===== src/rtl/vram_pkg.sv =====
// rtl/vram_pkg.sv - shared widths, frame size and write-requester indices for the VRAM arbiter
package vram_pkg;

  localparam int ADDR_W_DEF      = 19;
  localparam int DATA_W_DEF      = 32;
  localparam int FRAME_WORDS_DEF = 480000;  // 800x600 scan-out words
  localparam int FIFO_DEPTH_DEF  = 8;

  // Write requester index; also used to remember which of fill/line is favoured next.
  typedef enum logic [1:0] {
    REQ_CPU  = 2'd0,
    REQ_FILL = 2'd1,
    REQ_LINE = 2'd2
  } req_idx_e;

endpackage


===== src/rtl/vram_scan_fifo.sv =====
// rtl/vram_scan_fifo.sv - scan-out prefetch FIFO (pixel word plus frame-start tag) with registered occupancy
module vram_scan_fifo #(
  parameter int WIDTH = 33,
  parameter int DEPTH = 8,
  localparam int PTR_W = $clog2(DEPTH),
  localparam int CNT_W = PTR_W + 1
) (
  input  logic             clk,
  input  logic             rst_n,
  input  logic             push_i,
  input  logic [WIDTH-1:0] wdata_i,
  input  logic             pop_i,
  output logic [WIDTH-1:0] rdata_o,
  output logic             empty_o,
  output logic [CNT_W-1:0] count_o
);

  logic [WIDTH-1:0] mem_q [DEPTH];
  logic [PTR_W-1:0] wr_ptr_q, wr_ptr_d;
  logic [PTR_W-1:0] rd_ptr_q, rd_ptr_d;
  logic [CNT_W-1:0] count_q, count_d;
  logic             full, do_push, do_pop;

  assign empty_o = (count_q == '0);
  assign full    = (count_q == CNT_W'(DEPTH));
  // A push into a full FIFO is only taken when the same cycle frees a slot.
  assign do_pop  = pop_i && !empty_o;
  assign do_push = push_i && (!full || do_pop);
  assign count_o = count_q;
  // Empty FIFO presents zero so the consumer never sees stale data or a stale tag.
  assign rdata_o = empty_o ? '0 : mem_q[rd_ptr_q];

  // Next pointers and occupancy from the push/pop pair.
  always_comb begin
    wr_ptr_d = wr_ptr_q;
    rd_ptr_d = rd_ptr_q;
    count_d  = count_q;
    if (do_push) wr_ptr_d = wr_ptr_q + PTR_W'(1);
    if (do_pop)  rd_ptr_d = rd_ptr_q + PTR_W'(1);
    case ({do_push, do_pop})
      2'b10:   count_d = count_q + CNT_W'(1);
      2'b01:   count_d = count_q - CNT_W'(1);
      default: count_d = count_q;
    endcase
  end

  // Pointer and occupancy registers.
  always_ff @(posedge clk or negedge rst_n) begin
    if (!rst_n) begin
      wr_ptr_q <= '0;
      rd_ptr_q <= '0;
      count_q  <= '0;
    end else begin
      wr_ptr_q <= wr_ptr_d;
      rd_ptr_q <= rd_ptr_d;
      count_q  <= count_d;
    end
  end

  // Storage array; contents are don't-care until written, so no reset.
  always_ff @(posedge clk) begin
    if (do_push) mem_q[wr_ptr_q] <= wdata_i;
  end

endmodule


===== src/rtl/vram_arbiter.sv =====
// rtl/vram_arbiter.sv - VRAM scan-out prefetcher and 3-way write arbiter; VRAM_ARBITER_STATS_EN adds stall counters
module vram_arbiter
  import vram_pkg::*;
#(
  parameter int ADDR_W      = ADDR_W_DEF,
  parameter int DATA_W      = DATA_W_DEF,
  parameter int FRAME_WORDS = FRAME_WORDS_DEF,
  parameter int FIFO_DEPTH  = FIFO_DEPTH_DEF
) (
  input  logic              clk,
  input  logic              rst_n,
  output logic [ADDR_W-1:0] vram_ra0,
  input  logic [DATA_W-1:0] vram_rd0,
  output logic [DATA_W-1:0] pix_dout,
  output logic              pix_valid,
  input  logic              pix_ready,
  output logic              frame_start,
  output logic [ADDR_W-1:0] vram_wa,
  output logic [DATA_W-1:0] vram_wd,
  output logic              vram_we,
  input  logic              cpu_req,
  input  logic [ADDR_W-1:0] cpu_addr,
  input  logic [DATA_W-1:0] cpu_data,
  output logic              cpu_gnt,
  input  logic              fill_req,
  input  logic [ADDR_W-1:0] fill_addr,
  input  logic [DATA_W-1:0] fill_data,
  output logic              fill_gnt,
  input  logic              line_req,
  input  logic [ADDR_W-1:0] line_addr,
  input  logic [DATA_W-1:0] line_data,
  output logic              line_gnt
`ifdef VRAM_ARBITER_STATS_EN
  ,
  output logic [31:0]       underrun_cnt,
  output logic [31:0]       wr_stall_cnt
`endif
);

  localparam int CNT_W = $clog2(FIFO_DEPTH) + 1;
  localparam logic [ADDR_W-1:0] LAST_ADDR = ADDR_W'(FRAME_WORDS - 1);

  // ---------------- scan-out prefetch ----------------
  logic [ADDR_W-1:0] rd_addr_q, rd_addr_d;
  logic              inflight_q, inflight_d;
  logic              tag_q, tag_d;
  logic [CNT_W-1:0]  fifo_count;
  logic [CNT_W:0]    occ_sum;
  logic              issue;
  logic              fifo_empty;
  logic [DATA_W:0]   fifo_rdata;

  // Reads already in flight reserve a slot so a full FIFO is never overrun.
  assign occ_sum = {1'b0, fifo_count} + (CNT_W + 1)'(inflight_q);
  assign issue   = (occ_sum < (CNT_W + 1)'(FIFO_DEPTH));

  // Read address walk with frame wrap; remember whether the issued read is word 0.
  always_comb begin
    rd_addr_d  = rd_addr_q;
    inflight_d = issue;
    tag_d      = (rd_addr_q == '0);
    if (issue) begin
      rd_addr_d = (rd_addr_q == LAST_ADDR) ? '0 : rd_addr_q + ADDR_W'(1);
    end
  end

  // Read issue state; reset drops any in-flight read so it is never pushed.
  always_ff @(posedge clk or negedge rst_n) begin
    if (!rst_n) begin
      rd_addr_q  <= '0;
      inflight_q <= 1'b0;
      tag_q      <= 1'b0;
    end else begin
      rd_addr_q  <= rd_addr_d;
      inflight_q <= inflight_d;
      tag_q      <= tag_d;
    end
  end

  assign vram_ra0 = rd_addr_q;

  vram_scan_fifo #(
    .WIDTH (DATA_W + 1),
    .DEPTH (FIFO_DEPTH)
  ) u_scan_fifo (
    .clk     (clk),
    .rst_n   (rst_n),
    .push_i  (inflight_q),
    .wdata_i ({tag_q, vram_rd0}),
    .pop_i   (pix_valid && pix_ready),
    .rdata_o (fifo_rdata),
    .empty_o (fifo_empty),
    .count_o (fifo_count)
  );

  assign pix_valid   = !fifo_empty;
  assign pix_dout    = fifo_rdata[DATA_W-1:0];
  assign frame_start = fifo_rdata[DATA_W];

  // ---------------- write arbitration ----------------
  req_idx_e rr_q, rr_d;  // which of fill/line wins the next tie
  req_idx_e sel;
  logic     any_req;
  logic     grant;

  // cpu always wins; fill/line ties go to the favoured one, which then flips.
  always_comb begin
    sel     = REQ_CPU;
    any_req = 1'b1;
    rr_d    = rr_q;
    if (cpu_req)                   sel = REQ_CPU;
    else if (fill_req && line_req) sel = rr_q;
    else if (fill_req)             sel = REQ_FILL;
    else if (line_req)             sel = REQ_LINE;
    else                           any_req = 1'b0;
    if (any_req && sel == REQ_FILL)      rr_d = REQ_LINE;
    else if (any_req && sel == REQ_LINE) rr_d = REQ_FILL;
  end

  // Round-robin pointer; reset favours fill.
  always_ff @(posedge clk or negedge rst_n) begin
    if (!rst_n) rr_q <= REQ_FILL;
    else        rr_q <= rr_d;
  end

  // Grants are suppressed while reset is held.
  assign grant = any_req && rst_n;

  // Drive the shared write port from the selected requester, zero when idle.
  always_comb begin
    cpu_gnt  = 1'b0;
    fill_gnt = 1'b0;
    line_gnt = 1'b0;
    vram_we  = grant;
    vram_wa  = '0;
    vram_wd  = '0;
    if (grant) begin
      case (sel)
        REQ_CPU: begin
          cpu_gnt = 1'b1;
          vram_wa = cpu_addr;
          vram_wd = cpu_data;
        end
        REQ_FILL: begin
          fill_gnt = 1'b1;
          vram_wa  = fill_addr;
          vram_wd  = fill_data;
        end
        REQ_LINE: begin
          line_gnt = 1'b1;
          vram_wa  = line_addr;
          vram_wd  = line_data;
        end
        default: begin
          vram_wa = '0;
          vram_wd = '0;
        end
      endcase
    end
  end

`ifdef VRAM_ARBITER_STATS_EN
  logic [31:0] underrun_q, wr_stall_q;

  // Saturating counts of starved scan-out cycles and stalled fill/line cycles.
  always_ff @(posedge clk or negedge rst_n) begin
    if (!rst_n) begin
      underrun_q <= '0;
      wr_stall_q <= '0;
    end else begin
      if (pix_ready && !pix_valid && underrun_q != '1) underrun_q <= underrun_q + 32'd1;
      if ((fill_req || line_req) && !(fill_gnt || line_gnt) && wr_stall_q != '1)
        wr_stall_q <= wr_stall_q + 32'd1;
    end
  end

  assign underrun_cnt = underrun_q;
  assign wr_stall_cnt = wr_stall_q;
`endif

endmodule


===== config.mk =====
export PLATFORM = asap7
export DESIGN_NAME = vram_arbiter
export DESIGN_NICKNAME = d
export VERILOG_FILES = /design/src/rtl/vram_pkg.sv /design/src/rtl/vram_scan_fifo.sv /design/src/rtl/vram_arbiter.sv
export SDC_FILE = /design/constraint.sdc
export NUM_CORES = 1
export LEC_CHECK = 0
export BUFFER_PORTS_ARGS = -buffer_cell BUFx4_ASAP7_75t_R
export CELL_PAD_IN_SITES_DETAIL_PLACEMENT = 1
export CELL_PAD_IN_SITES_GLOBAL_PLACEMENT = 2
export CORE_ASPECT_RATIO = 2
export CORE_MARGIN = 2.5
export CORE_UTILIZATION = 39
export CORNER = WC
export DETAILED_ROUTE_END_ITERATION = 7
export HOLD_SLACK_MARGIN = 5.0
export PLACE_DENSITY_LB_ADDON = 0.1
export REMOVE_ABC_BUFFERS = 1
export SLEW_MARGIN = 40
export SYNTH_ARGS = -nofsm -noshare
export SYNTH_HDL_FRONTEND = slang
export SYNTH_HIERARCHICAL = 1
export SYNTH_MINIMUM_KEEP_SIZE = 0
export SYNTH_SLANG_ARGS = --single-unit

===== constraint.sdc =====
# times in ps, capacitances in fF
create_clock -name clk -period 960 [get_ports clk]
set_input_delay 96 -clock clk [delete_from_list [all_inputs] [get_ports clk]]
set_output_delay 96 -clock clk [all_outputs]
set_load 2 [all_outputs]

===== asap7_excerpts/config.mk =====
# Excerpt of asap7/config.mk
# The design's config.mk overrides what is set with ?=.
export DONT_USE_CELLS          = *x1p*_ASAP7* *xp*_ASAP7*
export DONT_USE_CELLS          += SDF* ICG*
export IO_PLACER_H             ?= M4
export IO_PLACER_V             ?= M5
export PLACE_DENSITY ?= 0.60
export MIN_ROUTING_LAYER       ?= M2
export MIN_CLK_ROUTING_LAYER   ?= M4
export MAX_ROUTING_LAYER       ?= M7

===== asap7_excerpts/tech.lef =====
# Excerpt of asap7/lef/asap7_tech_1x_201209.lef
LAYER M2
  TYPE ROUTING ;
  DIRECTION HORIZONTAL ;
  WIDTH 0.018 ;
  PITCH 0.045 0.036 ;
END M2
LAYER M3
  TYPE ROUTING ;
  DIRECTION VERTICAL ;
  PITCH 0.036 ;
  WIDTH 0.018 ;
END M3
LAYER M4
  TYPE ROUTING ;
  DIRECTION HORIZONTAL ;
  PITCH 0.048 ;
  WIDTH 0.024 ;
END M4
LAYER M5
  TYPE ROUTING ;
  DIRECTION VERTICAL ;
  PITCH 0.048 ;
  WIDTH 0.024 ;
END M5
LAYER M6
  TYPE ROUTING ;
  DIRECTION HORIZONTAL ;
  PITCH 0.064 ;
  WIDTH 0.032 ;
END M6
LAYER M7
  TYPE ROUTING ;
  DIRECTION VERTICAL ;
  PITCH 0.064 ;
  WIDTH 0.032 ;
  TYPE ROUTING ;
  DIRECTION VERTICAL ;
END M7
# Excerpt of asap7/lef/asap7sc7p5t_28_R_1x_220121a.lef
SITE asap7sc7p5t
  CLASS CORE ;
  SIZE 0.054 BY 0.270 ;
END asap7sc7p5t

===== asap7_excerpts/setRC.tcl =====
# Excerpt of asap7/setRC.tcl
# Resistance in kohm and capacitance in fF, per um of wire. Final timing uses extracted values instead.
set_layer_rc -layer M2 -resistance 4.62311E-02 -capacitance 1.84542E-01
set_layer_rc -layer M3 -resistance 3.63251E-02 -capacitance 1.53955E-01
set_layer_rc -layer M4 -resistance 2.03083E-02 -capacitance 1.89434E-01
set_layer_rc -layer M5 -resistance 1.93005E-02 -capacitance 1.71593E-01
set_layer_rc -layer M6 -resistance 1.18619E-02 -capacitance 1.76146E-01
set_layer_rc -layer M7 -resistance 1.25311E-02 -capacitance 1.47030E-01
set_wire_rc -signal -resistance 3.23151E-02 -capacitance 1.73323E-01
set_wire_rc -clock -resistance 5.13971E-02 -capacitance 1.44549E-01

===== asap7_excerpts/cells.lib =====
/* Excerpt of the cell library that the flow read, with its values unchanged. Cells: for some kinds
   of gate, the type with the most total area after synthesis (run 1). It also covers part of the
   worst setup path after synthesis (run 1). Delay tables are given for some arcs of that path, cut
   to the rows and columns near its slews and loads. All files have the units and conditions of the
   first. Other cells, attributes and tables are omitted. */
/* asap7/lib/NLDM/asap7sc7p5t_AO_RVT_SS_nldm_211120.lib.gz */
library (asap7sc7p5t_AO_RVT_SS_nldm_211120) {
  delay_model : table_lookup;
  capacitive_load_unit (1,ff);
  leakage_power_unit : "1pW";
  time_unit : "1ps";
  voltage_unit : "1V";
  nom_temperature : 100;
  nom_voltage : 0.63;
  operating_conditions (PVT_0P63V_100C) {
    process : 1;
    temperature : 100;
    voltage : 0.63;
  }
  cell (AO21x1_ASAP7_75t_R) {
    area : 0.08748;
    leakage_power () {
      value : 1595.57;
    }
    pin (Y) {
      direction : output;
      function : "(A1 * A2) + (B)";
    }
    pin (A1) {
      direction : input;
      capacitance : 0.514506;
      rise_capacitance : 0.514506;
      fall_capacitance : 0.50706;
    }
    pin (A2) {
      direction : input;
      capacitance : 0.528252;
      rise_capacitance : 0.528014;
      fall_capacitance : 0.528252;
    }
    pin (B) {
      direction : input;
      capacitance : 0.529141;
      rise_capacitance : 0.525341;
      fall_capacitance : 0.529141;
    }
  }
}
/* asap7/lib/NLDM/asap7sc7p5t_INVBUF_RVT_SS_nldm_220122.lib.gz */
library (asap7sc7p5t_INVBUF_RVT_SS_nldm_211120) {
  lu_table_template (delay_template_7x7_x1) {
    variable_1 : input_net_transition;
    variable_2 : total_output_net_capacitance;
  }
  cell (INVx1_ASAP7_75t_R) {
    area : 0.04374;
    pin (Y) {
      direction : output;
      function : "!A";
      timing () {
        related_pin : "A";
        timing_sense : negative_unate;
        timing_type : combinational;
        cell_rise (delay_template_7x7_x1) {
          index_1 ("20, 40, 80");
          index_2 ("1.44, 2.88");
          values ( \
            "20.0288, 29.3156", \
            "26.8262, 36.9058", \
            "36.0015, 49.924" \
          );
        }
      }
    }
    pin (A) {
      direction : input;
      capacitance : 0.578766;
      rise_capacitance : 0.578766;
      fall_capacitance : 0.578112;
    }
  }
}
/* asap7/lib/NLDM/asap7sc7p5t_SEQ_RVT_SS_nldm_220123.lib */
library (asap7sc7p5t_SEQ_RVT_SS_nldm_220123) {
  lu_table_template (delay_template_7x7) {
    variable_1 : input_net_transition;
    variable_2 : total_output_net_capacitance;
  }
  cell (DFFASRHQNx1_ASAP7_75t_R) {
    area : 0.37908;
    pin (QN) {
      direction : output;
      function : "IQN";
      timing () {
        related_pin : "CLK";
        timing_sense : non_unate;
        timing_type : rising_edge;
        cell_rise (delay_template_7x7) {
          index_1 ("5, 10");
          index_2 ("2.88, 5.76");
          values ( \
            "97.0244, 119.339", \
            "98.8772, 121.191" \
          );
        }
      }
    }
    pin (CLK) {
      direction : input;
      capacitance : 0.433982;
      rise_capacitance : 0.433982;
      fall_capacitance : 0.433396;
    }
    pin (D) {
      direction : input;
      capacitance : 0.527811;
      rise_capacitance : 0.527811;
      fall_capacitance : 0.521693;
    }
    pin (RESETN) {
      direction : input;
      capacitance : 0.704025;
      rise_capacitance : 0.704025;
      fall_capacitance : 0.701066;
    }
    pin (SETN) {
      direction : input;
      capacitance : 1.02641;
      rise_capacitance : 1.02641;
      fall_capacitance : 1.0259;
    }
    ff (IQN,IQNN) {
      clear : "!SETN";
      clocked_on : "CLK";
      next_state : "!D";
      preset : "!RESETN";
    }
  }
  cell (DFFHQNx1_ASAP7_75t_R) {
    area : 0.2916;
    leakage_power () {
      value : 3148.24;
    }
    pin (QN) {
      direction : output;
      function : "IQN";
    }
    pin (CLK) {
      direction : input;
      capacitance : 0.446638;
      rise_capacitance : 0.446567;
      fall_capacitance : 0.446638;
    }
    pin (D) {
      direction : input;
      capacitance : 0.524726;
      rise_capacitance : 0.524726;
      fall_capacitance : 0.518657;
    }
    ff (IQN,IQNN) {
      clocked_on : "CLK";
      next_state : "!D";
    }
  }
}
/* asap7/lib/NLDM/asap7sc7p5t_SIMPLE_RVT_SS_nldm_211120.lib.gz */
library (asap7sc7p5t_SIMPLE_RVT_SS_nldm_211120) {
  lu_table_template (delay_template_7x7_x1) {
    variable_1 : input_net_transition;
    variable_2 : total_output_net_capacitance;
  }
  cell (AND3x1_ASAP7_75t_R) {
    area : 0.08748;
    leakage_power () {
      value : 1507.8;
    }
    pin (Y) {
      direction : output;
      function : "(A * B * C)";
    }
    pin (A) {
      direction : input;
      capacitance : 0.548668;
      rise_capacitance : 0.547046;
      fall_capacitance : 0.548668;
    }
    pin (B) {
      direction : input;
      capacitance : 0.511133;
      rise_capacitance : 0.511133;
      fall_capacitance : 0.501984;
    }
    pin (C) {
      direction : input;
      capacitance : 0.510343;
      rise_capacitance : 0.510343;
      fall_capacitance : 0.499426;
    }
  }
  cell (NAND2x1_ASAP7_75t_R) {
    area : 0.08748;
    pin (Y) {
      direction : output;
      function : "(!A) + (!B)";
      timing () {
        related_pin : "B";
        timing_sense : negative_unate;
        timing_type : combinational;
        cell_fall (delay_template_7x7_x1) {
          index_1 ("10, 20, 40, 80");
          index_2 ("0.72, 1.44, 2.88");
          values ( \
            "10.6959, 13.9157, 20.2713", \
            "13.6523, 17.3212, 23.6727", \
            "17.6222, 22.6604, 30.5918", \
            "22.5577, 29.4689, 40.4363" \
          );
        }
      }
    }
    pin (A) {
      direction : input;
      capacitance : 0.924899;
      rise_capacitance : 0.924899;
      fall_capacitance : 0.89242;
    }
    pin (B) {
      direction : input;
      capacitance : 0.924444;
      rise_capacitance : 0.924352;
      fall_capacitance : 0.924444;
    }
  }
  cell (OR4x1_ASAP7_75t_R) {
    area : 0.10206;
    pin (Y) {
      direction : output;
      function : "(A) + (B) + (C) + (D)";
      timing () {
        related_pin : "C";
        timing_sense : positive_unate;
        timing_type : combinational;
        cell_rise (delay_template_7x7_x1) {
          index_1 ("20, 40, 80");
          index_2 ("0.72, 1.44");
          values ( \
            "26.156, 31.103", \
            "32.4213, 37.3845", \
            "40.8855, 45.9241" \
          );
        }
      }
    }
    pin (A) {
      direction : input;
      capacitance : 0.553988;
      rise_capacitance : 0.553988;
      fall_capacitance : 0.55117;
    }
    pin (B) {
      direction : input;
      capacitance : 0.50988;
      rise_capacitance : 0.503481;
      fall_capacitance : 0.50988;
    }
    pin (C) {
      direction : input;
      capacitance : 0.505853;
      rise_capacitance : 0.497947;
      fall_capacitance : 0.505853;
    }
    pin (D) {
      direction : input;
      capacitance : 0.524946;
      rise_capacitance : 0.515291;
      fall_capacitance : 0.524946;
    }
  }
}

# After elaboration in Yosys (flattened, before gate mapping)
# Memory sizes are Yosys's and may differ from the RTL's.
# Index checks and enable logic that the tools add are counted.
[op_classes]
n_eq_ne = 6
n_mux = 25
mul = 0
reduce_logical = 15
n_addsub = 6
n_lt_le_gt_ge = 1
n_div = 0
n_shift = 0
bitwise_logic = 0
[ops]
columns = ["operator", "count"]
rows = [
  ["32-bit one-hot mux with 3 select lines", 1],
  ["19-bit one-hot mux with 3 select lines", 1],
  ["19-bit two-way mux", 2],
  ["33-bit two-way mux", 1],
  ["32-bit two-way mux", 1],
  ["19-bit by 1-bit adder with 19-bit output (second input constant)", 1],
  ["19-bit equality test (second input constant)", 1],
  ["19-bit logical NOT", 1],
  ["1-bit two-way mux", 12],
  ["2-bit two-way mux", 6],
  ["4-bit one-hot mux with 2 select lines", 1],
  ["1-bit logical AND", 7],
  ["3-bit by 1-bit adder with 3-bit output (second input constant)", 2],
  ["4-bit by 1-bit adder with 5-bit output", 1],
  ["5-bit by 4-bit less-than comparator with 1-bit output (second input constant)", 1],
  ["4-bit by 1-bit adder with 4-bit output (second input constant)", 1],
  ["2-bit by 1-bit equality test with 1-bit output (second input constant)", 2],
  ["2-bit equality test (second input constant)", 2],
  ["4-bit equality test (second input constant)", 1],
  ["4-bit logical NOT", 1],
  ["2-bit nonzero test", 2],
  ["4-bit by 1-bit subtractor with 4-bit output (second input constant)", 1],
  ["1-bit logical NOT", 2],
  ["2-bit logical NOT", 1],
  ["1-bit logical OR", 1],
]
[word_totals]
latch_bits = 0
regBits = 33
wordCells = 61
output_inout_bits = 108
mem_bits_ro = 0
mem_count = 1
input_bits = 191
ramBits = 264
[memory_table]
columns = ["memory", "words", "word_bits", "rd", "rd_ports_with_merged_regs", "wr", "line", "rtl"]
rows = [
  ["u_scan_fifo.mem_q", 8, 33, 1, 0, 1, "vram_scan_fifo.sv:18", "logic [WIDTH-1:0] mem_q [DEPTH];"],
]

# Longest topological paths before layout
# Gate-level depths: netlist (run 1).
[depth]
depth_word = 8
ltp_mapped = 13
ltp_nobuf = 12

# Modules after synthesis
# Netlist (run 1), hierarchy kept.
[modules_own_cells]
columns = ["mod", "n_inst", "cells_each", "seq_area_each_um2", "area_each_um2"]
rows = [
  ["vram_scan_fifo", 1, 1609, 80.773, 194.978],
  ["vram_arbiter", 1, 260, 8.719, 33.957],
]

# Worst setup path after synthesis (run 1)
# Ideal clock, no wire load.
[synth_timing]
path_type = "register to register"
from = "reg u_scan_fifo.count_q[2] (netlist: u_scan_fifo/count_o[2])"
to = "reg u_scan_fifo.count_q[2] (netlist: u_scan_fifo/count_o[2])"
stages_incl_launch_ff = 14
setup_ps = 34.1
required_ps = 925.9
path_buffers = 1
t_arrival_ps = 584.4
setup_slack_ps = 341.5
period_less_slack_ps = 618.5
path_cell_list = "DFFASRHQNx1 > AND3x1 > NAND2x1 > INVx1 > INVx1 > AND2x2 > BUFx6f > AND2x2 > AND2x2 > FAx1 > INVx1 > OR5x1 > NAND2x1 > OR4x1"
[synth_between]
elab_chain_cells = 8
word_cells_on_any_way = 14
cone_classes = "add/sub: 2; eq/ne: 3; mux: 1; reduce/logical: 8"
[synth_lines]
columns = ["item", "line", "rtl"]
rows = [
  ["from (decl)", "vram_scan_fifo.sv:21", "logic [CNT_W-1:0] count_q, count_d;"],
  ["from (signal assigned)", "vram_scan_fifo.sv:56", "count_q <= count_d;"],
  ["4-bit logical NOT (*)", "vram_scan_fifo.sv:24", "assign empty_o = (count_q == '0);"],
  ["via fifo_empty", "vram_arbiter.sv:50", "logic fifo_empty;"],
  ["1-bit logical NOT (*)", "vram_arbiter.sv:96", "assign pix_valid = !fifo_empty;"],
  ["via pix_valid", "vram_arbiter.sv:15", "output logic pix_valid,"],
  ["1-bit logical AND", "vram_arbiter.sv:90", ".pop_i (pix_valid && pix_ready),"],
  ["1-bit logical AND (*)", "vram_scan_fifo.sv:27", "assign do_pop = pop_i && !empty_o;"],
  ["1-bit logical OR", "vram_scan_fifo.sv:28", "assign do_push = push_i && (!full || do_pop);"],
  ["1-bit logical AND", "vram_scan_fifo.sv:28", ""],
  ["2-bit by 1-bit equality test with 1-bit output / 2-bit equality test (equally long branches)", "vram_scan_fifo.sv:40", "case ({do_push, do_pop})"],
  ["4-bit one-hot mux with 2 select lines / 2-bit nonzero test (equally long branches)", "n/a", ""],
]
# The timed path passes the listed nets; every way through them passes the cells marked *.
# A chain may end at the register's enable or synchronous reset.

# Final worst setup path (run 1)
[layout_timing]
from = "reg u_scan_fifo.rd_ptr_q[1]"
to = "out pix_dout[7]"
[layout_between]
elab_chain_cells = 2
[layout_lines]
columns = ["item", "line", "rtl"]
rows = [
  ["from (decl)", "vram_scan_fifo.sv:20", "logic [PTR_W-1:0] rd_ptr_q, rd_ptr_d;"],
  ["from (signal assigned)", "vram_scan_fifo.sv:55", "rd_ptr_q <= rd_ptr_d;"],
  ["memory read 8 x 33 bit", "n/a", ""],
  ["33-bit two-way mux", "vram_scan_fifo.sv:31", "assign rdata_o = empty_o ? '0 : mem_q[rd_ptr_q];"],
  ["to (decl)", "vram_arbiter.sv:14", "output logic [DATA_W-1:0] pix_dout,"],
]
# No other way between the ends.

# Use of the excerpt's cells after synthesis (run 1)
[synth_cell_usage]
columns = ["cell", "count", "total_area_um2"]
rows = [
  ["DFFHQNx1", 264, 76.982],
  ["AO21x1", 247, 21.608],
  ["AND3x1", 210, 18.371],
  ["DFFASRHQNx1", 33, 12.510],
  ["INVx1", 273, 11.941],
  ["NAND2x1", 70, 6.124],
  ["OR4x1", 9, 0.919],
  ["other types (32)", 763, 80.482],
  ["all cells", 1869, 228.935],
]

# Worst setup path after synthesis (run 1), arc by arc
# Ideal clock, no wire load.
[synth_path_start]
path_type = "register to register"
launch_clk_at_ps = 0.0
[synth_path_arcs]
columns = ["cell", "pins", "edge_in_out", "input_transition_ps", "load_cap_fF", "arc_delay_ps", "out_arrival_ps"]
rows = [
  ["DFFASRHQNx1", "CLK -> QN", "rise -> rise", 0.0, 5.56, 116.0, 116.0],
  ["AND3x1", "B -> Y", "rise -> rise", 98.2, 1.97, 62.3, 178.3],
  ["NAND2x1", "B -> Y", "rise -> fall", 38.9, 1.08, 19.9, 198.2],
  ["INVx1", "A -> Y", "fall -> rise", 21.9, 1.61, 21.7, 219.9],
  ["INVx1", "A -> Y", "rise -> fall", 28.7, 2.49, 25.5, 245.5],
  ["AND2x2", "B -> Y", "fall -> fall", 30.5, 1.12, 36.4, 281.9],
  ["BUFx6f", "A -> Y", "fall -> fall", 14.0, 4.89, 29.0, 311.0],
  ["AND2x2", "A -> Y", "fall -> fall", 15.6, 1.67, 34.1, 345.1],
  ["AND2x2", "B -> Y", "fall -> fall", 16.7, 2.24, 35.1, 380.2],
  ["FAx1", "CI -> CON", "fall -> rise", 19.5, 2.01, 48.7, 428.9],
  ["INVx1", "A -> Y", "rise -> fall", 91.9, 1.40, 33.6, 462.5],
  ["OR5x1", "E -> Y", "fall -> fall", 35.8, 0.92, 78.2, 540.7],
  ["NAND2x1", "B -> Y", "fall -> rise", 28.4, 0.50, 18.2, 558.9],
  ["OR4x1", "C -> Y", "rise -> rise", 22.2, 0.53, 25.5, 584.4],
]
[synth_capture]
t_arrival_ps = 584.4
required_ps = 925.9
setup_slack_ps = 341.5

==> results of run 1 <==
[Yosys cell counts, types with 2 or more instances]
library cell	n
AND3x1	210
AOI22x1	33
BUFx12f	4
XNOR2x2	15
AO222x2	51
OA21x2	4
OR2x2	7
DFFHQNx1	264
OR3x1	49
NAND3x2	3
OA211x2	71
BUFx2	113
BUFx6f	12
OR4x1	9
INVx1	273
AND4x1	73
AO21x1	247
AND5x1	4
NAND2x2	4
OAI21x1	11
NAND2x1	70
AO21x2	90
AND2x2	133
OR4x2	2
OR5x1	2
BUFx3	36
TIEHIx1	2
DFFASRHQNx1	33
NOR2x1	34
[worst max-delay path, delay by kind of cell (launching register included)]
kind                   cells  cell delay [ps]
buffers and inverters      5              274
flip-flops                 1              145
AO/OA/AOI/OAI              1               28
AND/OR/NAND/NOR            2              101
[routing by layer]
metal | share of wire | track usage | vias up
M7 | 0 | 0 | -
M6 | 0 | 0 | 0
M5 | 0.016 | 0.0129 | 4
M4 | 0.10 | 0.0341 | 79
M3 | 0.50 | 0.216 | 907
M2 | 0.38 | 0.208 | 10057
M1 | - | - | 6895
[layout make-up]
class	count	share of cell area
Sequential cell	297	0.328
Tie cell	33	0.00529
Multi-Input combinational cell	1131	0.415
Inverter	274	0.0442
Clock inverter	3	0.00187
Timing Repair Buffer	383	0.155
Tap cell	252	0.0269
Clock buffer	25	0.0244
[flip-flops by register name, summed over array words and instances (netlist names)]
register,flops
u_scan_fifo/mem_q,264
vram_ra0,19
u_scan_fifo/count_o,4
u_scan_fifo/rd_ptr_q,3
u_scan_fifo/wr_ptr_q,3
rr_q,2
inflight_q,1
tag_q,1
[power by group through the flow]
| stage | registers [W] | clock network [W] | logic (W) |
|---|---|---|---|
| floorplan | 0.000666 | 0 | 0.000752 |
| global route | 0.000635 | 0.000228 | 0.00111 |
| detailed placement | 0.000640 | 0 | 0.00103 |
| global placement | 0.000638 | 0 | 0.000991 |
| CTS | 0.000630 | 0.000220 | 0.00104 |
| finish | 0.000626 | 0.000218 | 0.00105 |
[path summary, 6_finish.rpt]
| path | from | end | slack (ps) | cells after the start |
|---|---|---|---|---|
| worst min-delay path | rst_n | rr_q[0] | 16 | 3 |
| min in group clk | vram_rd0[14] | u_scan_fifo/mem_q[0][14] | 25 | 2 |
| worst max-delay path | u_scan_fifo/rd_ptr_q[1] | pix_dout[7] | 184 | 8 |
| worst max register to register | u_scan_fifo/count_o[2] | u_scan_fifo/mem_q[5][29] | 246 | 10 |
| worst min register to register | u_scan_fifo/mem_q[5][29] | u_scan_fifo/mem_q[5][29] | 97 | 2 |
| max in group asynchronous | rst_n | u_scan_fifo/wr_ptr_q[0] | 837 | 5 |
[per-stage QoR]
stage | power (W) | hold WS (ps) | instances | util | area, um^2
global route | 0.00197 | 9.87 | 2398 | 0.470 | 273
CTS | 0.00189 | 18.7 | 2379 | 0.464 | 269
floorplan | 0.00142 | 53.2 | 1735 | - | 216
global placement | 0.00163 | 96.0 | 2318 | 0.443 | 257
detailed placement | 0.00167 | 96.2 | 2350 | 0.451 | 262
finish | 0.00190 | 15.6 | 2398 | 0.470 | 273
[what timing repair did]
item                                   CTS  global route
endpoints found under the hold margin    2             2
hold buffers                             1             1
setup buffers                            0             0
[cell families after synthesis]
family | Yosys count | synth area share
compound gates | 511 | 0.241
xor+xnor | 16 | 0.0112
fa+ha+maj | 1 | 0.000892
buf+inv | 439 | 0.114
flops | 297 | 0.391
other cells | 2 | 0.000382
simple gates | 603 | 0.241
==> results, run 1 <==
- The async set-reset flop share out of synthesis is 0.111.
- The clock drives 297 sinks.
- The multi-input combinational cells in the finished layout cover a total of 113 um^2.
- The sequential cell area fraction in the yosys report is 0.391.
- The number of placement rows is 126.
- The part of the total power dissipated in the clock network is 0.115.
- The growth of design area from synthesis to finish is 19.2%.
- The internal power summed over all cells is 0.00120 W.
- For this block, the routed nets add up to 7370 um of wire.
- For the pin with the worst max-slew slack, the measured transition is 184 ps.
- After detailed routing, the average wire length per cell comes to 3.07 um.
- The top-area cell type share of the netlist area is 0.336.
- In this run the tightest slew margin relative to its limit is 0.423.
- The synthesized design spends more area on one cell type than any other, namely DFFHQNx1.
- Detailed placement ended at an HPWL of 5230 um.
- Setup repair after global routing left no endpoint under its margin.
- The TritonCTS clock tree is built.
- The synthesized cell area is 229 um^2.
- The final antenna-violating net count is 0.
- The clock reaches the later pin of the worst-skew pair after 123 ps.
- The number of buffers inserted during clock tree synthesis is 17.
- The share of total power dissipated in combinational logic is 0.555.
- CTS built an H-tree with a depth of 1.
- The count of fill cells added during filler insertion is 3797.
- The number of buffers inserted by port buffering is 298.
- The first global-routing pass estimated 10600 um of wire.
- The critical path is of the reg -> out type.
- After layout, the worst setup slack is 184 ps.
- The clock transition at the registers of the reported paths is 25 ps.
- For this design the top-level I/O count stands at 299.
- The initial cell density of the core is 0.394.
- The total routed wire length on the M2 layer is 2790 um.
- Sorting the synthesized cells by area gives the leading types as DFFHQNx1 34%, AO21x1 9.4%, AND3x1 8.0%, DFFASRHQNx1 5.5%, INVx1 5.2%.
- The leading register cell type out of synthesis is DFFHQNx1.
- In the final layout, the share of cells above drive strength 1 is 0.372.
- In this run the worst path has a maximum fanout of 15.
- In this run, distinct cell masters in the synthesized netlist total 39.
- Walking the worst path, the cells encountered are INVx2, AND2x2, BUFx6f, BUFx6f, BUFx3, AOI22x1, AND3x1, BUFx4.
- The kind of end point of the critical path is an output port.
- The DRC marker count from the first detailed-route iteration is 357.
- The highest cell delay on the worst timing path is 145 ps.
- The critical path startpoint category is a flop.
- The clock period could shrink to 776 ps.
- The leakage power of the design is 3350 nW.
- In the final timing run, aggregate negative setup slack is 0 ps.
- The synthesized design contains 297 register bits.
- The tool flagged a number of max-cap violations equal to 0.
- Once the clock tree was built, the resizer swapped 0 gates to a different size.
- The die extent in x is 22.1 um.
- In the detailed route, the total length drawn on M4 is 747 um.
- The slowest stage of the critical path is the DFFASRHQNx1 cell.
- Derived from the worst setup path, the maximum achievable clock frequency is 1290 MHz.
- The count of mapped cells out of synthesis is 1869.
- The run finished with clean final reports.
- Summed over all nets, wire length on M3 after detailed routing comes to 3720 um.
- The endpoint arrival time on the critical path is 680 ps.
- In the global route stage, overall resource usage came out at 0.0979.
- Leaving out fill and tap cells, the most frequent cell in the layout is BUFx4.
- In the layout the commonest cells are 300 x BUFx4, 270 x INVx1, 264 x DFFHQNx1.
- IR analysis of the VDD net gives a maximum drop of 0.00188 V.
- The clock passes through at most 3 buffers.
- The sequential cells in the finished layout cover a total of 89.5 um^2.
- The number of endpoints with negative hold slack in the final report is 0.
- The vias after detailed routing is 17.9k.
- OpenSTA, run right after detailed placement, puts the worst setup slack at 260 ps.
- The share of total power in sequential cells is 0.330.
- Data on the critical path is required at its endpoint by 864 ps.
- The weighted congestion reported at the end of routability-driven placement is 0.578.
- CTS placed an instance of BUFx8 at the clock tree root.
- After synthesis, the mean cell area works out to 0.122 um^2.
- The net total in the final layout is 2329.
- The pin count of the biggest net entering global routing is 82.
- The first-pass detailed-route iteration total is 4.
- The mean number of vias per cell is 7.48.
- For this design the total switching power over the nets is 0.000695 W.
- The switching part of the total is 0.366.
- The floorplan step defined a core boundary enclosing 581 um^2.
- Setup violations remaining at the end of the flow were counted as 0.
- During synthesis, Yosys emitted a total of 33 warnings.
- The antenna cell count is 0.
- For this design the ratio of total power to cell area is 6960 nW/um^2.
- The largest clock skew in the final design is 10.6 ps.
- The leftover overflow at the end of global routing is 0.
- The final cycle utilization of the critical path is 0.809.
- The total DRC errors in the routed layout is 0.
- The number of max-slew violations in the final report is 0.
- Measured along the y axis, the die boundary spans 39.3 um.
- The area of the die is 869 um^2.
- The cell repeated most along the worst path is BUFx6f.
- The via count of the first global-routing pass was 16.9k.
- The min-delay analysis places its worst path in the category in -> async.
(Power assumes the default switching activity.)
==> run 2: changes to the inputs <==
--- a/config.mk
+++ b/config.mk
@@ -10,7 +10,7 @@
 export CELL_PAD_IN_SITES_GLOBAL_PLACEMENT = 2
 export CORE_ASPECT_RATIO = 2
 export CORE_MARGIN = 2.5
-export CORE_UTILIZATION = 39
+export CORE_UTILIZATION = 33
 export CORNER = WC
 export DETAILED_ROUTE_END_ITERATION = 7
 export HOLD_SLACK_MARGIN = 5.0
==> constraint.sdc (replaced) <==
# times in ps, capacitances in fF
create_clock -name clk -period 710 [get_ports clk]
set_input_delay 71 -clock clk [delete_from_list [all_inputs] [get_ports clk]]
set_output_delay 71 -clock clk [all_outputs]
set_load 2 [all_outputs]
==> run 2 against run 1 <==
Net effect: via count grew 1.7%; critical path type unchanged; sequential share of layout area shrank 0.40 points; cell area grew 1.2%; global-route usage fell by 0.68 points; utilization fell by 6.8 points; combinational power up 40%; largest power group unchanged; wire length up 7.3%; register-to-register slack worse by 140 ps; non-clock buffer count up 45; cell count is 2.9% higher; clock power grew 29%.
==> results, run 2 (synthesized netlist as in run 1, its figures left out) <==
- Outcome: complete, no violations (unchanged).
- The count of placed standard cells in the final layout, fillers left out is 2467 (was 2398).
- The number of placement rows is 137 (was 126).
- The switching power summed over all nets is 0.000959 W (was 0.000695 W).
- The detailed-routed wire length on M3 is 4060 um (was 3720 um).
- The quantity of gates resized following cts was 0 (unchanged).
- The kind of end point of the critical path is an output port (unchanged).
- The routed wire length is 7900 um (was 7370 um).
- The first-pass detailed-route iteration total came to 4 (unchanged).
- The number of max-slew violations in the final report was 0 (unchanged).
- The total of endpoints with negative setup slack in the final report is 0 (unchanged).
- The die span in y is 42.2 um (was 39.3 um).
- The end of the worst register-to-register path is u_scan_fifo/mem_q[5][29] (unchanged).
- The critical path startpoint category is a flop (unchanged).
- The area of the die is 998 um^2 (was 869 um^2).
- The average detailed-routed wire length per instance is 3.20 um (was 3.07 um).
- The total I/O pin count is 299 (unchanged).
- The clock latency at the later pin of the worst-skew pair is 126 ps (was 123 ps).
- The total DRC errors in the routed layout is 0 (unchanged).
- The vias after detailed routing came to 18.3k (was 17.9k).
- The amount of wire on M4 after detailed routing came to 755 um (was 747 um).
- The worst slew margin relative to its limit is 0.416 (was 0.423).
- The pre-CTS setup slack is 103 ps (was 260 ps).
- The mean number of vias per cell was 7.40 (was 7.48).
- The count of max-cap constraint violations is 0 (unchanged).
- The leftover overflow at the end of global routing is 0 (unchanged).
- The TritonCTS clock tree is built (unchanged).
- The DRC marker count from the first detailed-route iteration is 339 (was 357).
- Static timing analysis puts the maximum clock frequency at 1490 MHz.
- The clock transition at the registers of the reported paths was 25 ps (about the same).
- The worst-case register-to-register setup slack came to 102 ps (was 246 ps).
- The final antenna-violating net count is 0 (unchanged).
- The total routed wire length on the M2 layer is 2970 um (was 2790 um).
- The area of the placeable core is 687 um^2 (was 581 um^2).
- The master cell of the clock root buffer is BUFx8 (unchanged).
- The number of clock sinks seen by CTS came to 297 (unchanged).
- The number of endpoints with negative hold slack in the final report is 0 (unchanged).
- The pin slew with the least headroom to its limit is 187 ps (was 184 ps).
- The half-perimeter wire length of the detailed placement result is 5600 um (was 5230 um).
- The cell with the largest stage delay on the worst path is DFFASRHQNx1 (unchanged).
- The depth of the worst register-to-register path is 10 (unchanged).
- The share of total power in sequential cells is 0.324 (was 0.330).
- The worst min-delay path category is in -> async (unchanged).
- The pin count of the biggest net entering global routing was 72 (was 82).
- The endpoint arrival time on the critical path is 599 ps (was 680 ps).
- The wire length of the first global-routing pass is 11300 um (was 10600 um).
- The final worst setup slack is 40.1 ps (was 184 ps).
- The register name with the most flops is u_scan_fifo/mem_q (unchanged).
- The maximum fanout count along the critical path was 22 (was 15).
- The flip-flop count of the largest register after layout came to 264 (unchanged).
- The post-route setup TNS is 0 ps (unchanged).
- The largest buffer count on any clock path is 3 (unchanged).
- The part of the total power dissipated in the clock network was 0.109 (was 0.115).
- The storage element area is 89.5 um^2 (unchanged).
- The weighted congestion reported at the end of routability-driven placement is 0.560 (was 0.578).
- The start-to-end type of the worst setup path is reg -> out (unchanged).
- The number of buffers inserted by port buffering is 298 (unchanged).
- The number of buffers added for setup after CTS is 0 (unchanged).
- The fraction of layout instances using a drive strength above 1 is 0.386 (was 0.372).
- The placed instance count is 2391 (was 2350).
- The data required time at the worst endpoint is 639 ps (was 864 ps).
- The largest vdd supply drop came to 0.00314 V (was 0.00188 V).
- The combined global-route utilization of all metal layers was 0.0911 (was 0.0979).
- The count of fill cells added during filler insertion is 4219 (was 3797).
- Critical-path cell list: BUFx5, BUFx12f, BUFx10, AND2x2, AO21x1, AOI22x1, AND3x1, BUFx4 (was INVx2, AND2x2, BUFx6f, BUFx6f, BUFx3, AOI22x1, AND3x1, BUFx4).
- The total number of H-tree levels is 1 (unchanged).
- The net total in the final layout was 2374 (was 2329).
- The origin of the critical flop-to-flop path is u_scan_fifo/count_o[2] (unchanged).
- The growth of design area from synthesis to finish is 20.7% (was 19.2%).
- The most common library cell in the layout ignoring fill and taps is BUFx4 (unchanged).
- The leakage power of the design is 3380 nW (was 3350 nW).
- The highest cell delay on the worst timing path is 121 ps (was 145 ps).
- Most used cells in the layout excluding fill and tap cells: 299 x BUFx4, 270 x INVx1, 264 x DFFHQNx1 (was 300 x BUFx4, 270 x INVx1, 264 x DFFHQNx1).
- The die extent in x is 23.6 um (was 22.1 um).
- The worst hold slack is 16.6 ps (was 15.6 ps).
- The initial cell density of the core is 0.333 (was 0.394).
- The antenna cell count is 0 (unchanged).
- The proportion of power drawn by combinational gates is 0.567 (was 0.555).
- The number of buffers inserted during clock tree synthesis is 17 (unchanged).
- RSZ-0062 raised after global routing: no (unchanged).
- The internal power summed over all cells is 0.00163 W (was 0.00120 W).
- Of the available clock period, the critical path in the final layout requires 0.944.
- The switching part of the total was 0.370 (was 0.366).
- The largest clock skew in the final design is 9.88 ps (was 10.6 ps).
- The total area of multi-input combinational cells came to 113 um^2 (unchanged).
- The via count of the first global-routing pass is 17.2k (was 16.9k).
- The cell area power density came to 9370 nW/um^2 (was 6960 nW/um^2).
- The time the worst path needs with I/O delays and setup is 670 ps.
-- run 2: cell types whose count changed in the layout (fill, tap and decap cells not counted), moves of 3 or more --
cell	before	now
BUFx12	9	4
BUFx2	16	63
BUFx5	4	8
BUFx6f	30	22
BUFx10	2	9
BUFx16f	16	19
-- run 2: worst max path at each step --
| stage | depth (start not counted) | to | start | slack (ps) |
|---|---|---|---|---|
| 2_1_floorplan | 4 | pix_dout[0] | u_scan_fifo/rd_ptr_q[0] | -1265 |
| 3_3_place_gp | 10 | u_scan_fifo/mem_q[5][13] | u_scan_fifo/count_o[0] | 102 |
| 3_5_place_dp | 10 | u_scan_fifo/mem_q[3][19] | u_scan_fifo/count_o[0] | 103 |
| 4_1_cts | 8 | pix_dout[15] | u_scan_fifo/rd_ptr_q[0] | 34 |
| 5_1_grt | 8 | pix_dout[15] | u_scan_fifo/rd_ptr_q[0] | 18 |
| 6_report | 8 | pix_dout[15] | u_scan_fifo/rd_ptr_q[0] | 40 |
-- run 2: stage by stage --
| stage | cell area [um^2] | total power (W) | utilization |
|---|---|---|---|
| 2_1_floorplan | 216 | 0.00185 | - |
| 3_3_place_gp | 260 | 0.00224 | 0.378 |
| 3_5_place_dp | 264 | 0.00230 | 0.385 |
| 4_1_cts | 273 | 0.00258 | 0.398 |
| 5_1_grt | 276 | 0.00269 | 0.402 |
| 6_report | 276 | 0.00259 | 0.402 |
-- run 2: layout make-up --
class	count	share of cell area
inverter	274	0.0436
tap	274	0.0289
clock inverter	5	0.00253
multi-input combinational	1131	0.409
sequential	297	0.324
timing repair buffer	428	0.165
clock buffer	25	0.0217
tie	33	0.00522
-- run 2: metal layers --
layer | up-vias | GRT usage | share of wire
M1 | 6988 | - | -
M2 | 10398 | 0.188 | 0.38
M3 | 802 | 0.203 | 0.51
M4 | 67 | 0.0343 | 0.096
M5 | 0 | 0.0130 | 0.014
M6 | 0 | 0 | 0
M7 | - | 0 | 0
-- run 2: worst max-delay path: cells and delay by family, from the launching register on --
kind            cells  cell delay (ps)
compound gates      2               61
buf+inv             4              202
flops               1              121
simple gates        2               80
-- run 2: what timing repair did --
action | CTS | global route
hold endpoints to repair | 32 | 0
setup endpoints to repair | 0 | 0
hold buffers | 32 | 0
-- run 2: power groups by stage --
| stage | combinational [W] | clock, W | sequential (W) |
|---|---|---|---|
| final | 0.00147 | 0.000282 | 0.000840 |
| after global routing | 0.00154 | 0.000296 | 0.000850 |
| after CTS | 0.00145 | 0.000286 | 0.000841 |
| after detailed placement | 0.00144 | 0 | 0.000855 |
| after global placement | 0.00139 | 0 | 0.000855 |
| after floorplan | 0.000958 | 0 | 0.000891 |
==> run 3: changes to the inputs <==
--- a/config.mk
+++ b/config.mk
@@ -15,6 +15,7 @@
 export DETAILED_ROUTE_END_ITERATION = 7
 export HOLD_SLACK_MARGIN = 5.0
 export PLACE_DENSITY_LB_ADDON = 0.1
+export RECOVER_POWER = 50
 export REMOVE_ABC_BUFFERS = 1
 export SLEW_MARGIN = 40
 export SYNTH_ARGS = -nofsm -noshare
==> run 3 against run 2 <==
Net effect: the flow now finishes with violations (slew limit); wire length about the same; critical endpoint unchanged; register-to-register slack got worse by 61 ps; die area unchanged.
==> results, run 3 (synthesized netlist as in run 1, its figures left out) <==
- Outcome: finished, violations left (was complete, no violations).
- The final reports fail on slew limit.
- The gate family responsible for the most delay along the worst path is buffers and inverters (unchanged).
- The path length in cells of the critical path is 8 (unchanged).
- The worst-case register-to-register setup slack was 41 ps (was 102 ps).
- The master cell of the clock root buffer is BUFx8 (unchanged).
- The worst min-delay path category is in -> reg (was in -> async).
- The amount of wire on M4 after detailed routing is 766 um (was 755 um).
- The DRC marker count from the first detailed-route iteration is 293 (was 339).
- The clock latency at the later pin of the worst-skew pair is 126 ps (about the same).
- The total I/O pin count came to 299 (unchanged).
- The endpoint arrival time on the critical path is 598 ps (was 599 ps).
- The worst setup path startpoint is u_scan_fifo/rd_ptr_q[0] (unchanged).
- The placed instance count is 2391 (unchanged).
- The start-to-end type of the worst setup path was reg -> out (unchanged).
- The total routed wire length on the M2 layer is 2960 um (was 2970 um).
- The worst slew margin relative to its limit is -0.0382 (was 0.416).
- The total number of H-tree levels came to 1 (unchanged).
- The wire length of the first global-routing pass is 11300 um (unchanged).
- The register name with the most flops was u_scan_fifo/mem_q (unchanged).
- The cell with the largest stage delay on the worst path is DFFASRHQNx1 (unchanged).
- The via count of the first global-routing pass is 17.2k (unchanged).
- The antenna cell count is 0 (unchanged).
- The final antenna-violating net count came to 0 (unchanged).
- The number of buffers inserted by port buffering is 298 (unchanged).
- The most common library cell in the layout ignoring fill and taps is BUFx4 (unchanged).
- The number of placement rows is 137 (unchanged).
- The die extent in x is 23.6 um (unchanged).
- The end of the worst register-to-register path is u_scan_fifo/mem_q[5][13] (was u_scan_fifo/mem_q[5][29]).
- The first-pass detailed-route iteration total is 4 (unchanged).
- The maximum fanout count along the critical path is 22 (unchanged).
- The number of buffers inserted during clock tree synthesis is 17 (unchanged).
- The kind of end point of the critical path is an output port (unchanged).
- The initial cell density of the core was 0.333 (unchanged).
- The largest clock skew in the final design came to 9.70 ps (was 9.88 ps).
- The time the worst path needs with I/O delays and setup is 669 ps (was 670 ps).
- The highest cell delay on the worst timing path is 121 ps (about the same).
- The average detailed-routed wire length per instance is 3.20 um (about the same).
- The detailed-routed wire length on M3 was 4060 um (about the same).
- The origin of the critical flop-to-flop path is u_scan_fifo/count_o[0] (was u_scan_fifo/count_o[2]).
- The area of the placeable core is 687 um^2 (unchanged).
- The combined global-route utilization of all metal layers is 0.0911 (unchanged).
- The area of the die was 998 um^2 (unchanged).
- The routed wire length is 7900 um (about the same).
- The die span in y is 42.2 um (unchanged).
- RSZ-0062 raised after global routing: no (unchanged).
- The number of clock sinks seen by CTS is 297 (unchanged).
- The critical path endpoint was pix_dout[15] (unchanged).
- The data required time at the worst endpoint is 639 ps (about the same).
- The cell area power density is 9360 nW/um^2 (was 9370 nW/um^2).
- The depth of the worst register-to-register path is 10 (unchanged).
- The TritonCTS clock tree is built (unchanged).
- The growth of design area from synthesis to finish is 20.2% (was 20.7%).
- The pin count of the biggest net entering global routing is 72 (unchanged).
- The weighted congestion reported at the end of routability-driven placement is 0.560 (unchanged).
- The total DRC errors in the routed layout came to 0 (unchanged).
- The leftover overflow at the end of global routing is 0 (unchanged).
- The number of buffers added for setup after CTS is 0 (unchanged).
- The highest routed metal layer was M5 (unchanged).
- Critical-path cell list: BUFx5, BUFx12f, BUFx10, AND2x2, AO21x1, AOI22x1, AND3x1, BUFx4 (unchanged).
- The largest vdd supply drop is 0.00312 V (was 0.00314 V).
- The flip-flop count of the largest register after layout came to 264 (unchanged).
- The net total in the final layout came to 2374 (unchanged).
- The number of buffer and inverter instances along the worst setup path came to 4 (unchanged).
- The half-perimeter wire length of the detailed placement result is 5600 um (unchanged).
- The largest buffer count on any clock path is 3 (unchanged).
- The count of max-cap constraint violations is 0 (unchanged).
- The vias after detailed routing is 18.3k (about the same).
- The pin slew with the least headroom to its limit came to 332 ps (was 187 ps).
- The leakage power of the design is 3350 nW (was 3380 nW).
- The final cycle utilization of the critical path came to 0.943 (was 0.944).
- The total of endpoints with negative setup slack in the final report is 0 (unchanged).
- The mean number of vias per cell is 7.40 (about the same).
- The critical path startpoint category is a flop (unchanged).
- The count of fill cells added during filler insertion is 4229 (was 4219).
- The fraction of layout instances using a drive strength above 1 was 0.383 (was 0.386).
- The number of max-slew violations in the final report is 49 (was 0).
- Most used cells in the layout excluding fill and tap cells: 297 x BUFx4, 270 x INVx1, 264 x DFFHQNx1 (was 299 x BUFx4, 270 x INVx1, 264 x DFFHQNx1).
- The number of endpoints with negative hold slack in the final report came to 0 (unchanged).
- The count of placed standard cells in the final layout, fillers left out came to 2467 (unchanged).
- The share of the core filled with cells is 0.401 (was 0.402).
- The highest achievable clock rate is 1490 MHz (about the same).
- The clock transition at the registers of the reported paths is 26 ps (was 25 ps).
-- run 3: metrics by stage --
stage / total power, W / worst slack [ps] / instance area [um^2] / hold WS [ps] / TNS, ps
floorplan: 0.00185 / -1265 / 216 / 28.2 / -99218
finish: 0.00258 / 40.7 / 275 / 22.3 / 0
CTS: 0.00258 / 34.1 / 273 / 16.6 / 0
global placement: 0.00224 / 102 / 260 / 96.0 / 0
detailed placement: 0.00230 / 103 / 264 / 96.1 / 0
global route: 0.00268 / 17.9 / 275 / 14.2 / 0
-- run 3: worst min-delay path by stage --
stage                                   startpoint  depth (start not counted)                       end
after floorplan                              rst_n                          0                   rr_q[0]
after global placement     u_scan_fifo/mem_q[7][7]                          2   u_scan_fifo/mem_q[7][7]
after detailed placement  u_scan_fifo/mem_q[7][29]                          2  u_scan_fifo/mem_q[7][29]
after CTS                              vram_rd0[8]                          3   u_scan_fifo/mem_q[0][8]
after global routing                   vram_rd0[8]                          3   u_scan_fifo/mem_q[0][8]
final                                  vram_rd0[8]                          3   u_scan_fifo/mem_q[0][8]
-- run 3: area by class of cell --
type / instances / area (um^2) / share of cell area
tie cells: 33 / 1.44 / 0.00524
clock inverters: 5 / 0.700 / 0.00254
inverters: 274 / 12.1 / 0.0438
well taps: 274 / 7.99 / 0.0290
repair buffers: 428 / 44.8 / 0.163
flip-flops and latches: 297 / 89.5 / 0.325
clock buffers: 25 / 5.99 / 0.0218
multi-input cells: 1131 / 113 / 0.410
-- run 3: power by group --
group          total, W  switching, W  leakage [nW]  internal, W
clock          0.000282      0.000143           134     0.000139
sequential     0.000840      0.000102           866     0.000737
combinational   0.00146      0.000710          2350     0.000744
-- run 3: per-layer routing --
layer,up-vias,global-route usage
M1,6989,-
M2,10376,0.188
M3,831,0.203
M4,67,0.0343
M5,0,0.0130
M6,0,0
M7,-,0
-- run 3: repair_timing --
action,CTS,global route
gates resized for setup,0,0
hold buffers,32,0
endpoints found under the hold margin,32,0
-- run 3: tightest hold or removal path, delay by kind of cell --
family | cells | cell delay, ps
AOI/OAI and AO/OA | 1 | 34
buffers and inverters | 2 | 67
